<file path="config.mk">
export PLATFORM = asap7
export DESIGN_NAME = sbox_lane_scheduler_flat
export DESIGN_NICKNAME = d
export VERILOG_FILES = /design/src/rtl/sbox_lane_scheduler_if.sv /design/src/rtl/sbox_lane_scheduler.sv /design/src/flat_wrapper.sv
export SDC_FILE = /design/constraint.sdc
export NUM_CORES = 2
export LEC_CHECK = 0
export ABC_AREA = 0
export BUFFER_PORTS_ARGS = -buffer_cell BUFx2_ASAP7_75t_R
export CAP_MARGIN = 20
export CORE_MARGIN = 2
export CORE_UTILIZATION = 40
export CORNER = TC
export CTS_CLUSTER_DIAMETER = 15
export DETAILED_ROUTE_END_ITERATION = 12
export PLACE_DENSITY = 0.64
export SLEW_MARGIN = 15
export SYNTH_ARGS = -nofsm -noshare
export SYNTH_HDL_FRONTEND = slang
export SYNTH_SLANG_ARGS = --single-unit
</file>
<file path="constraint.sdc">
# times in ps, capacitances in fF
create_clock -name clk -period 3580 [get_ports clk]
set_clock_uncertainty 10 [all_clocks]
set_input_delay 716 -clock clk [delete_from_list [all_inputs] [get_ports clk]]
set_output_delay 716 -clock clk [all_outputs]
set_load 5 [all_outputs]
</file>
<file path="src/rtl/sbox_lane_scheduler_if.sv">
// Handshake bundle for the shared S-box lane: a state (SubBytes) channel,
// a word (SubWord) channel and the lane grant observability pins.
interface sbox_lane_scheduler_if #(
    parameter int N = 4
);
    logic [0:N-1][0:N-1][7:0] st_in;
    logic                     st_in_valid;
    logic                     st_in_ready;
    logic [0:N-1][0:N-1][7:0] st_out;
    logic                     st_out_valid;
    logic                     st_out_ready;

    logic [0:N-1][7:0]        wd_in;
    logic                     wd_in_valid;
    logic                     wd_in_ready;
    logic [0:N-1][7:0]        wd_out;
    logic                     wd_out_valid;
    logic                     wd_out_ready;

    logic                     gnt_st;
    logic                     gnt_wd;

    modport master (
        output st_in, st_in_valid, st_out_ready,
        output wd_in, wd_in_valid, wd_out_ready,
        input  st_in_ready, st_out, st_out_valid,
        input  wd_in_ready, wd_out, wd_out_valid,
        input  gnt_st, gnt_wd
    );

    modport slave (
        input  st_in, st_in_valid, st_out_ready,
        input  wd_in, wd_in_valid, wd_out_ready,
        output st_in_ready, st_out, st_out_valid,
        output wd_in_ready, wd_out, wd_out_valid,
        output gnt_st, gnt_wd
    );
endinterface

</file>
<file path="src/rtl/sbox_lane_scheduler.sv">
// One N-byte AES S-box lane time-shared between a column-serial SubBytes
// request and a single-word SubWord request, with alternating priority.

module sbox_lane_sbox (
    input  logic [7:0] a_i,
    output logic [7:0] y_o
);
    function automatic logic [7:0] gmul(input logic [7:0] a, input logic [7:0] b);
        logic [7:0] p;
        logic [7:0] x;
        logic [7:0] y;
        p = 8'h00;
        x = a;
        y = b;
        for (int i = 0; i < 8; i++) begin
            if (y[0]) p = p ^ x;
            x = {x[6:0], 1'b0} ^ (x[7] ? 8'h1b : 8'h00);
            y = y >> 1;
        end
        return p;
    endfunction

    logic [7:0] sq;
    logic [7:0] inv;

    // Multiplicative inverse as a^254 = a^2 * a^4 * ... * a^128; 0 maps to 0.
    always_comb begin
        sq  = a_i;
        inv = 8'h01;
        for (int k = 1; k < 8; k++) begin
            sq  = gmul(sq, sq);
            inv = gmul(inv, sq);
        end
        y_o = inv ^ {inv[6:0], inv[7]} ^ {inv[5:0], inv[7:6]} ^
              {inv[4:0], inv[7:5]} ^ {inv[3:0], inv[7:4]} ^ 8'h63;
    end
endmodule

module sbox_lane_scheduler #(
    parameter int N = 4
) (
    input  logic                  clk,
    input  logic                  rst_n,
    sbox_lane_scheduler_if.slave  bus
);
    localparam int CW = (N > 1) ? $clog2(N) : 1;

    typedef enum logic [1:0] {S_IDLE, S_RUN, S_DONE} st_state_e;
    typedef enum logic [1:0] {W_IDLE, W_PEND, W_DONE} wd_state_e;

    st_state_e                st_state_q;
    wd_state_e                wd_state_q;
    logic [0:N-1][0:N-1][7:0] st_q;
    logic [0:N-1][0:N-1][7:0] st_res_q;
    logic [0:N-1][7:0]        wd_q;
    logic [0:N-1][7:0]        wd_res_q;
    logic [CW-1:0]            col_q;
    logic                     last_wd_q;
    logic                     st_in_ready_q;
    logic                     st_out_valid_q;
    logic                     wd_in_ready_q;
    logic                     wd_out_valid_q;

    logic                     st_req;
    logic                     wd_req;
    logic                     gnt_st;
    logic                     gnt_wd;
    logic [0:N-1][7:0]        lane_in;
    logic [0:N-1][7:0]        lane_out;

    // A pending word loses only to the state op right after it was served,
    // so neither requester can be starved.
    always_comb begin
        st_req = (st_state_q == S_RUN);
        wd_req = (wd_state_q == W_PEND);
        gnt_wd = wd_req && (!st_req || !last_wd_q);
        gnt_st = st_req && !gnt_wd;
    end

    always_comb begin
        lane_in = wd_q;
        if (!gnt_wd) begin
            for (int r = 0; r < N; r++) lane_in[r] = st_q[r][col_q];
        end
    end

    for (genvar g = 0; g < N; g++) begin : g_lane
        sbox_lane_sbox u_sbox (
            .a_i (lane_in[g]),
            .y_o (lane_out[g])
        );
    end

    always_ff @(posedge clk or negedge rst_n) begin
        if (!rst_n) begin
            st_state_q     <= S_IDLE;
            st_q           <= '0;
            st_res_q       <= '0;
            col_q          <= '0;
            st_in_ready_q  <= 1'b0;
            st_out_valid_q <= 1'b0;
        end else begin
            case (st_state_q)
                S_IDLE: begin
                    st_in_ready_q <= 1'b1;
                    if (bus.st_in_valid && st_in_ready_q) begin
                        st_q          <= bus.st_in;
                        col_q         <= '0;
                        st_in_ready_q <= 1'b0;
                        st_state_q    <= S_RUN;
                    end
                end
                S_RUN: begin
                    if (gnt_st) begin
                        for (int r = 0; r < N; r++) st_res_q[r][col_q] <= lane_out[r];
                        col_q <= col_q + 1'b1;
                        if (col_q == CW'(N - 1)) begin
                            st_out_valid_q <= 1'b1;
                            st_state_q     <= S_DONE;
                        end
                    end
                end
                S_DONE: begin
                    if (bus.st_out_ready) begin
                        st_out_valid_q <= 1'b0;
                        st_in_ready_q  <= 1'b1;
                        st_state_q     <= S_IDLE;
                    end
                end
                default: st_state_q <= S_IDLE;
            endcase
        end
    end

    always_ff @(posedge clk or negedge rst_n) begin
        if (!rst_n) begin
            wd_state_q     <= W_IDLE;
            wd_q           <= '0;
            wd_res_q       <= '0;
            last_wd_q      <= 1'b0;
            wd_in_ready_q  <= 1'b0;
            wd_out_valid_q <= 1'b0;
        end else begin
            last_wd_q <= gnt_wd;
            case (wd_state_q)
                W_IDLE: begin
                    wd_in_ready_q <= 1'b1;
                    if (bus.wd_in_valid && wd_in_ready_q) begin
                        wd_q          <= bus.wd_in;
                        wd_in_ready_q <= 1'b0;
                        wd_state_q    <= W_PEND;
                    end
                end
                W_PEND: begin
                    if (gnt_wd) begin
                        wd_res_q       <= lane_out;
                        wd_out_valid_q <= 1'b1;
                        wd_state_q     <= W_DONE;
                    end
                end
                W_DONE: begin
                    if (bus.wd_out_ready) begin
                        wd_out_valid_q <= 1'b0;
                        wd_in_ready_q  <= 1'b1;
                        wd_state_q     <= W_IDLE;
                    end
                end
                default: wd_state_q <= W_IDLE;
            endcase
        end
    end

    assign bus.st_in_ready  = st_in_ready_q;
    assign bus.st_out       = st_res_q;
    assign bus.st_out_valid = st_out_valid_q;
    assign bus.wd_in_ready  = wd_in_ready_q;
    assign bus.wd_out       = wd_res_q;
    assign bus.wd_out_valid = wd_out_valid_q;
    assign bus.gnt_st       = gnt_st;
    assign bus.gnt_wd       = gnt_wd;
endmodule

</file>
<file path="src/flat_wrapper.sv">
// flat-port wrapper written by rule: the top's interface ports become plain ports
module sbox_lane_scheduler_flat 
#(
    parameter int N = 4
)
  (clk, rst_n, bus_st_in, bus_st_in_valid, bus_st_out_ready, bus_wd_in, bus_wd_in_valid, bus_wd_out_ready, bus_st_in_ready, bus_st_out, bus_st_out_valid, bus_wd_in_ready, bus_wd_out, bus_wd_out_valid, bus_gnt_st, bus_gnt_wd);
  sbox_lane_scheduler_if #(.N(N)) bus_i ();
  input  logic clk;
  input  logic rst_n;
  input wire logic [$bits(bus_i.st_in)-1:0] bus_st_in;
  input wire logic [$bits(bus_i.st_in_valid)-1:0] bus_st_in_valid;
  input wire logic [$bits(bus_i.st_out_ready)-1:0] bus_st_out_ready;
  input wire logic [$bits(bus_i.wd_in)-1:0] bus_wd_in;
  input wire logic [$bits(bus_i.wd_in_valid)-1:0] bus_wd_in_valid;
  input wire logic [$bits(bus_i.wd_out_ready)-1:0] bus_wd_out_ready;
  output wire logic [$bits(bus_i.st_in_ready)-1:0] bus_st_in_ready;
  output wire logic [$bits(bus_i.st_out)-1:0] bus_st_out;
  output wire logic [$bits(bus_i.st_out_valid)-1:0] bus_st_out_valid;
  output wire logic [$bits(bus_i.wd_in_ready)-1:0] bus_wd_in_ready;
  output wire logic [$bits(bus_i.wd_out)-1:0] bus_wd_out;
  output wire logic [$bits(bus_i.wd_out_valid)-1:0] bus_wd_out_valid;
  output wire logic [$bits(bus_i.gnt_st)-1:0] bus_gnt_st;
  output wire logic [$bits(bus_i.gnt_wd)-1:0] bus_gnt_wd;
  assign bus_i.st_in = bus_st_in;
  assign bus_i.st_in_valid = bus_st_in_valid;
  assign bus_i.st_out_ready = bus_st_out_ready;
  assign bus_i.wd_in = bus_wd_in;
  assign bus_i.wd_in_valid = bus_wd_in_valid;
  assign bus_i.wd_out_ready = bus_wd_out_ready;
  assign bus_st_in_ready = bus_i.st_in_ready;
  assign bus_st_out = bus_i.st_out;
  assign bus_st_out_valid = bus_i.st_out_valid;
  assign bus_wd_in_ready = bus_i.wd_in_ready;
  assign bus_wd_out = bus_i.wd_out;
  assign bus_wd_out_valid = bus_i.wd_out_valid;
  assign bus_gnt_st = bus_i.gnt_st;
  assign bus_gnt_wd = bus_i.gnt_wd;
  sbox_lane_scheduler #(.N(N)) u_core (.clk(clk), .rst_n(rst_n), .bus(bus_i));
endmodule
</file>
* After elaboration in Yosys (flattened, before gate mapping) *
Index checks and enable logic that the tools add are counted.

cells by class
  $add $sub $neg = 1
  order comparisons = 2
  equal/unequal tests = 12
  mux-type cells = 856
  bitwise operators = 777
  reductions and logical operators = 27

operators by type and width
  operator              number
  $mux W8               429
  $xor A8 B8 Y8         380
  $xor A8 B5 Y8         364
  $mux W5               368
  $bwmux W32            4
  $bmux W8 S2           4
  $mux W32              1
  $mux W7               4
  $not A1 Y1 const A    28
  $mux W2               13
  $mux W6               4
  $demux W8 S2          1
  $mux W4               4
  $not A4 Y4            4
  $mux W1               13
  $mux W3               4
  $pmux W2 S3           2
  $reduce_and A2 Y1     6
  $ne A2 B2 Y1 const B  5
  $reduce_bool A2 Y1    5
  $reduce_and A3 Y1     3
  $pmux W1 S2           4
  $reduce_and A4 Y1     2
  $eq A2 B2 Y1 const B  3
  11 further kinds      20

storage, ports and cells
  flip-flop bits (word level) = 331
  logic and storage cells = 1723

* Longest topological paths before layout *
  word-level depth = 138
  mapped depth = 62
  depth with buffers taken out = 53

* Hierarchy *
Synthesis repeated with hierarchy kept, for this count alone.

unflattened totals
  cells, all modules = 8355
  area, all modules = 1060.710 µm²

by module, submodules not included
  module                                        instances  cells an instance  area each (µm²)
  sbox_lane_sbox (u_core.g_lane[1].u_sbox ...)  3          1668               204.747
  sbox_lane_scheduler                           1          1604               232.114
  sbox_lane_sbox (u_core.g_lane[0].u_sbox)      1          1747               214.355

* Worst setup path before layout *
No wires, ideal clock.

  path type = register to register
  start = register u_core.col_q[0]
  end = register u_core.st_res_q (netlist bit u_core.bus.st_out[17])
  setup time = 19.0 ps
  data arrival time = 1982.1 ps
  path slack = 1568.9 ps
  cell stages (with the launch flop) = 58
  cell sequence = DFFASRHQNx1 -> BUFx12f -> BUFx12f -> BUFx12f -> OA211x2 -> OR3x1 -> NAND2x1 -> XNOR2x2 -> XNOR2x2 -> AND2x2 -> XNOR2x1 -> XNOR2x1 -> BUFx4f -> AOI211x1 -> OR3x1 -> AND4x1 -> OR4x1 -> BUFx6f -> [... 22 more ...] -> XOR2x2 -> AND2x2 -> XNOR2x1 -> XNOR2x1 -> XNOR2x1 -> XNOR2x2 -> XOR2x2 -> XNOR2x1 -> BUFx6f -> AND2x2 -> XNOR2x1 -> XNOR2x2 -> XNOR2x2 -> XNOR2x1 -> XOR2x2 -> XNOR2x2 -> NAND2x1 -> OA21x2

between the ends
  cells in the longest elaborated chain, start to end = 135
  elaborated cells between the ends (all ways) = 401

RTL lines
  element                                         RTL line                                               source
  start: declaration                              sbox_lane_scheduler.sv:57                              logic [CW-1:0] col_q;
  start signal: assignment                        sbox_lane_scheduler.sv:116                             col_q <= col_q + 1'b1;
  $not A2 Y3 (not written as such) (*)            sbox_lane_scheduler.sv:83, sbox_lane_scheduler.sv:115
  $bmux W8 S2                                     sbox_lane_scheduler.sv:83                              for (int r = 0; r < N; r++) lane_in[r] = st_q[r][col_q];
  $mux W8 (not written as such) (2 in a row)      sbox_lane_scheduler.sv:83
  $mux W32                                        sbox_lane_scheduler.sv:82                              if (!gnt_wd) begin
  $mux W5 (tied with other cells)                 sbox_lane_scheduler.sv:17                              x = {x[6:0], 1'b0} ^ (x[7] ? 8'h1b : 8'h00);
  $xor A8 B5 Y8 or $xor A8 B8 Y8 (tied branches)  sbox_lane_scheduler.sv:17, sbox_lane_scheduler.sv:16
  $xor A8 B8 Y8 or $mux W8 (tied branches)        sbox_lane_scheduler.sv:16                              if (y[0]) p = p ^ x;
  $mux W8 or $xor A8 B8 Y8 (tied branches)        sbox_lane_scheduler.sv:16
  [... 116 more ...]                              -
  $xor A8 B8 Y8                                   sbox_lane_scheduler.sv:16
  $mux W8                                         sbox_lane_scheduler.sv:16
  $xor A8 B8 Y8                                   sbox_lane_scheduler.sv:16
  $mux W8                                         sbox_lane_scheduler.sv:16
  $xor A8 B8 Y8 (3 in a row)                      sbox_lane_scheduler.sv:34                              y_o = inv ^ {inv[6:0], inv[7]} ^ {inv[5:0], inv[7:6]} ^
  $xor A8 B8 Y8                                   sbox_lane_scheduler.sv:35                              {inv[4:0], inv[7:5]} ^ {inv[3:0], inv[7:4]} ^ 8'h63;
  $not A4 Y4 (no line)                            -
  $bwmux W32 (*)                                  sbox_lane_scheduler.sv:115                             for (int r = 0; r < N; r++) st_res_q[r][col_q] <= lane_out[r];
  end signal: assignment                          sbox_lane_scheduler.sv:98                              st_res_q <= '0;
  end: declaration                                sbox_lane_scheduler.sv:54                              logic [0:N-1][0:N-1][7:0] st_res_q;

Mark *: on every way between the ends. The rest lies on a longest branch, timed or not. The select of a mux whose other input is x is not followed.
A chain may end at the register's enable or synchronous reset.

* Worst setup path in the final report *
  start = register u_core.col_q[1]
  end = register u_core.st_res_q (netlist bit u_core.bus.st_out[1])

Same word-level chain as after synthesis.

==> results <==
- The run finished with clean final reports.
- The clock latency on the worst-skew pair is ~110 ps.
- The M2 routed wirelength after detailed routing is about 11000 um.
- The global-route wire length before repair is 44020 um.
- The kind of launch point of the worst setup path is a flip-flop.
- Tracing the worst setup path back leads to its startpoint at u_core.col_q[1]$_DFFE_PN0P_.
- Gates resized during post-CTS repair numbered 0.
- In this run the vertical extent of the chip is 57.04 um.
- Of the post-synthesis cell area, the dominant cell type holds about a quarter.
- The post-synthesis cell type count is 64.
- For this block, the via count after detailed routing is 82770.
- The number of diodes is 0.
- The capturing element of the worst setup path is u_core.bus.st_out[1]$_DFFE_PN0P_.
- CTS built an H-tree with a depth of 1.
- The number of setup buffers added after CTS is 0.
- After the flow finishes, the layout carries non-filler instances totaling 9718.
- In this run the critical register-to-register path is launched from u_core.col_q[1]$_DFFE_PN0P_.
- The endpoint identified for the worst register-to-register timing path is u_core.bus.st_out[1]$_DFFE_PN0P_.
- The die covers ~3300 sq um.
- The CTS root buffer is BUFx16f_ASAP7_75t_R.
- The required time at the endpoint of the critical path is 3647 ps.
- Of all nets on the critical path, the largest fanout is 43.
- The M4 routed wirelength is 3185 um.
- The hold violation total from the final report is 0.
- The register clock-pin slew on the reported worst setup and hold paths is 16 ps.
- Of the cells placed in the final design, the portion with a size suffix greater than 1 is 51.47%.
- The most numerous cell type found on the critical path is XNOR2x1_ASAP7_75t_R.
- In the routed layout, each cell is associated on average with a via count of 8.517.
- In this run the register-to-register setup slack is 1101 ps.
- In the finished design, the share of the clock period the worst path needs comes to 69.26%.
- The largest net degree at the start of global routing is between 100 and 150.
- For this run, the number of Yosys warnings is 1.
- The placeable core region is 2789 sq um.
- The slew of the pin with the lowest slew margin is 268.5 ps.
- The initial utilization of the core area, before any placement, comes to 40.34%.
- The global placement routability congestion is 0.6192.
- The post-placement setup slack is 1131 ps.
- The slowest cell on the critical path is DFFASRHQNx1_ASAP7_75t_R.
- The number of I/O pins is ~330.
- The final critical-path setup slack is 1101 ps.
- In this run, CTS created clock tree buffers numbering 25.
- In this run the mean area of a mapped cell was 0.1279 sq um.
- The HPWL after detailed placement is 23960 um.
- Setup repair after global routing left no endpoint under its margin.
- TritonCTS built the clock tree.
- After routing, the total negative slack on setup checks comes to 0 ps.
- The violation count after the first detailed-routing iteration is 1823.
- The cell type with the largest total area after synthesis is XNOR2x2_ASAP7_75t_R.
- In the post-synthesis netlist, the biggest area contributors are XNOR2x2_ASAP7_75t_R (25%), DFFASRHQNx1_ASAP7_75t_R (11%), AND2x2_ASAP7_75t_R (7.3%), NAND2x1_ASAP7_75t_R (5.1%), OA21x2_ASAP7_75t_R (4.9%).
- Once layout is complete, the utilization of the core stands at 41.45%.
- Input and output buffers added on the ports amount to 331.
- The peak clock frequency supported by timing is approximately 400 MHz.
- The net total in the final layout is 9278.
- The synthesized netlist occupies a cell area of about 1100 sq um.
- The final number of setup-violating endpoints is 0.
- Compared with the post-synthesis result, the final layout area differs by 2.739%.
- Global routing finished with a remaining overflow of 0.
- The max-capacitance violation count is 0.
- The clock period minus worst slack is about 2500 ps.
- The clock passes through at most 3 buffers.
- Headroom to the max-slew limit came out at between 10% and 20%.
- The tightest min-delay check is of the flip-flop to flip-flop type.
- The number of global-route vias before repair was 71830.
- For this run, design rule violations remaining after detail routing come to 0.
- The category of the critical setup timing path is flip-flop to flip-flop.
- Wires add up to around 30000 um.
- From left edge to right edge, the die measures around 57 um.
- In the global route stage, overall resource usage came out at 10.61%.
- Buffers inserted to repair hold after CTS numbered 0.
- Row generation in the floorplan step produced 195 rows.
- The number of max-slew violations in the final report is 0.
- The delay of the slowest cell on the worst path is 114 ps.
- After technology mapping, the gate count stands at between 8000 and 9000.
- The endpoint kind of the worst setup timing path is a flip-flop.
- Measured in cells, the most critical reg-to-reg path has a length of 52.
- Dividing the detail-routed wire length by the instance count gives 3.139 um.
- The number of optimization iterations in the first detailed-route pass is 6.
- The sequential share of the synthesized area is 11.15%.
- The clock sink count is approximately 330.
- For the worst setup path, the data arrival time is 2546 ps.
- In this run, synthesis produced a sequential element count of 331.
- In this run, placement finished with an instance count of 9669.
- Once detail routing completed, the nets flagged for antenna violations numbered 0.
- Detailed routing placed a total of 15020 um of wire on M3.
-- cell type report --
| type | count | area [sq um] |
|---|---|---|
| fillers | 13610 | 1633 |
| tie cells | 331 | 14.48 |
| clock inverters | 15 | 3.791 |
| flip-flops and latches | 331 | 125.5 |
| inverters | 368 | 16.36 |
| clock buffers | 31 | 11.42 |
| well taps | 587 | 17.12 |
| repair buffers | 360 | 28.17 |
| multi-input cells | 7695 | 939.3 |
-- flip-flops by register name, indices dropped and copies added (netlist names) --
signal and cells:
u_core.bus.wd_out 32, u_core.bus.st_out 128, u_core.wd_q 32, u_core.bus.wd_in_ready 1
u_core.bus.st_in_ready 1, u_core.bus.st_out_valid 1, u_core.st_state_q 2, u_core.last_wd_q 1
u_core.bus.wd_out_valid 1, u_core.st_q 128, u_core.col_q 2, u_core.wd_state_q 2
-- per-stage QoR --
step	cell area, sq um	hold WS, ps
global route	1156	52.09
CTS	1155	49.67
floorplan	1140	44.92
global placement	1140	48.32
detailed placement	1140	50.00
finish	1156	49.67
-- cell families (layout without fill, tap and decap cells) --
logic type | Yosys count | in the layout | synth area share (%)
AOI/OAI and AO/OA | 2275 | 2275 | 24.44
DFF | 331 | 331 | 11.15
other | 1 | 331 | 0.003887
and+or+nand+nor | 3113 | 3113 | 25.81
xor gates and xnor gates | 2307 | 2307 | 33.23
buffers and inverters | 772 | 774 | 5.373
-- worst min-delay path by stage --
stage	start	end	slack, ps	depth (start not counted)
2_1_floorplan	u_core.bus.wd_out_valid$_DFFE_PN0P_	u_core.bus.wd_out_valid$_DFFE_PN0P_	45	1
3_3_place_gp	u_core.bus.wd_in_ready$_DFFE_PN0P_	u_core.bus.wd_in_ready$_DFFE_PN0P_	48	1
3_5_place_dp	u_core.bus.wd_in_ready$_DFFE_PN0P_	u_core.bus.wd_in_ready$_DFFE_PN0P_	50	1
4_1_cts	u_core.bus.wd_in_ready$_DFFE_PN0P_	u_core.bus.wd_in_ready$_DFFE_PN0P_	50	1
5_1_grt	u_core.bus.wd_in_ready$_DFFE_PN0P_	u_core.bus.wd_in_ready$_DFFE_PN0P_	52	1
6_report	u_core.bus.wd_in_ready$_DFFE_PN0P_	u_core.bus.wd_in_ready$_DFFE_PN0P_	50	1
-- critical path: cells and delay by family, from the launching register on --
family                 cells  cell delay, ps
AND/OR/NAND/NOR           16             659
XOR/XNOR                  25            1049
AO/OA/AOI/OAI             10             469
flip-flops                 1             114
buffers and inverters      1              69
-- layout by cell type (no fill, tap or decap), types with 125 or more instances in the layout --
master                   count
AND2x2_ASAP7_75t_R         945
AND3x1_ASAP7_75t_R         410
AO211x2_ASAP7_75t_R        160
AO21x1_ASAP7_75t_R         608
AOI21x1_ASAP7_75t_R        125
BUFx2_ASAP7_75t_R          333
DFFASRHQNx1_ASAP7_75t_R    331
INVx1_ASAP7_75t_R          362
NAND2x1_ASAP7_75t_R        652
NOR2x1_ASAP7_75t_R         282
OA211x2_ASAP7_75t_R        321
OA21x2_ASAP7_75t_R         535
OAI21x1_ASAP7_75t_R        145
OR3x1_ASAP7_75t_R          329
TIEHIx1_ASAP7_75t_R        331
XNOR2x1_ASAP7_75t_R        260
XNOR2x2_ASAP7_75t_R       1777
XOR2x2_ASAP7_75t_R         262
-- per-layer routing --
metal | GRT usage [%] | up-vias | part of all wire (%)
M5 | 1.651 | 10 | 2.6
M3 | 22.03 | 5161 | 49
M2 | 24.83 | 47060 | 38
M7 | 0.05892 | - | 0.062
M1 | - | 30100 | -
M6 | 0.04109 | 2 | 0.059
M4 | 2.714 | 435 | 10
-- synth_stat cells (all sizes together) --
cell type,n
OA31,36
OA221,1
DFFASRHQN,331
AOI221,6
INV,368
OA222,5
OAI21,145
OA33,1
NOR3,85
AO33,2
AO32,30
AOI211,114
AO211,160
AO221,46
AO21,630
NAND3,72
AOI21,125
AND3,424
OA211,321
NAND2,661
BUF,404
OA22,3
AOI22,46
OA21,535
XNOR2,2037
AND2,973
TIEHI,1
OAI22,11
AND4,86
XOR2,270
NOR2,286
OR4,77
AO22,42
AO31,11
OR3,353
OR5,12
AO222,5
AND5,6
OR2,78
Power is not shown: default switching activity piles up to over one toggle a cycle in this logic, so the estimate is an artifact.
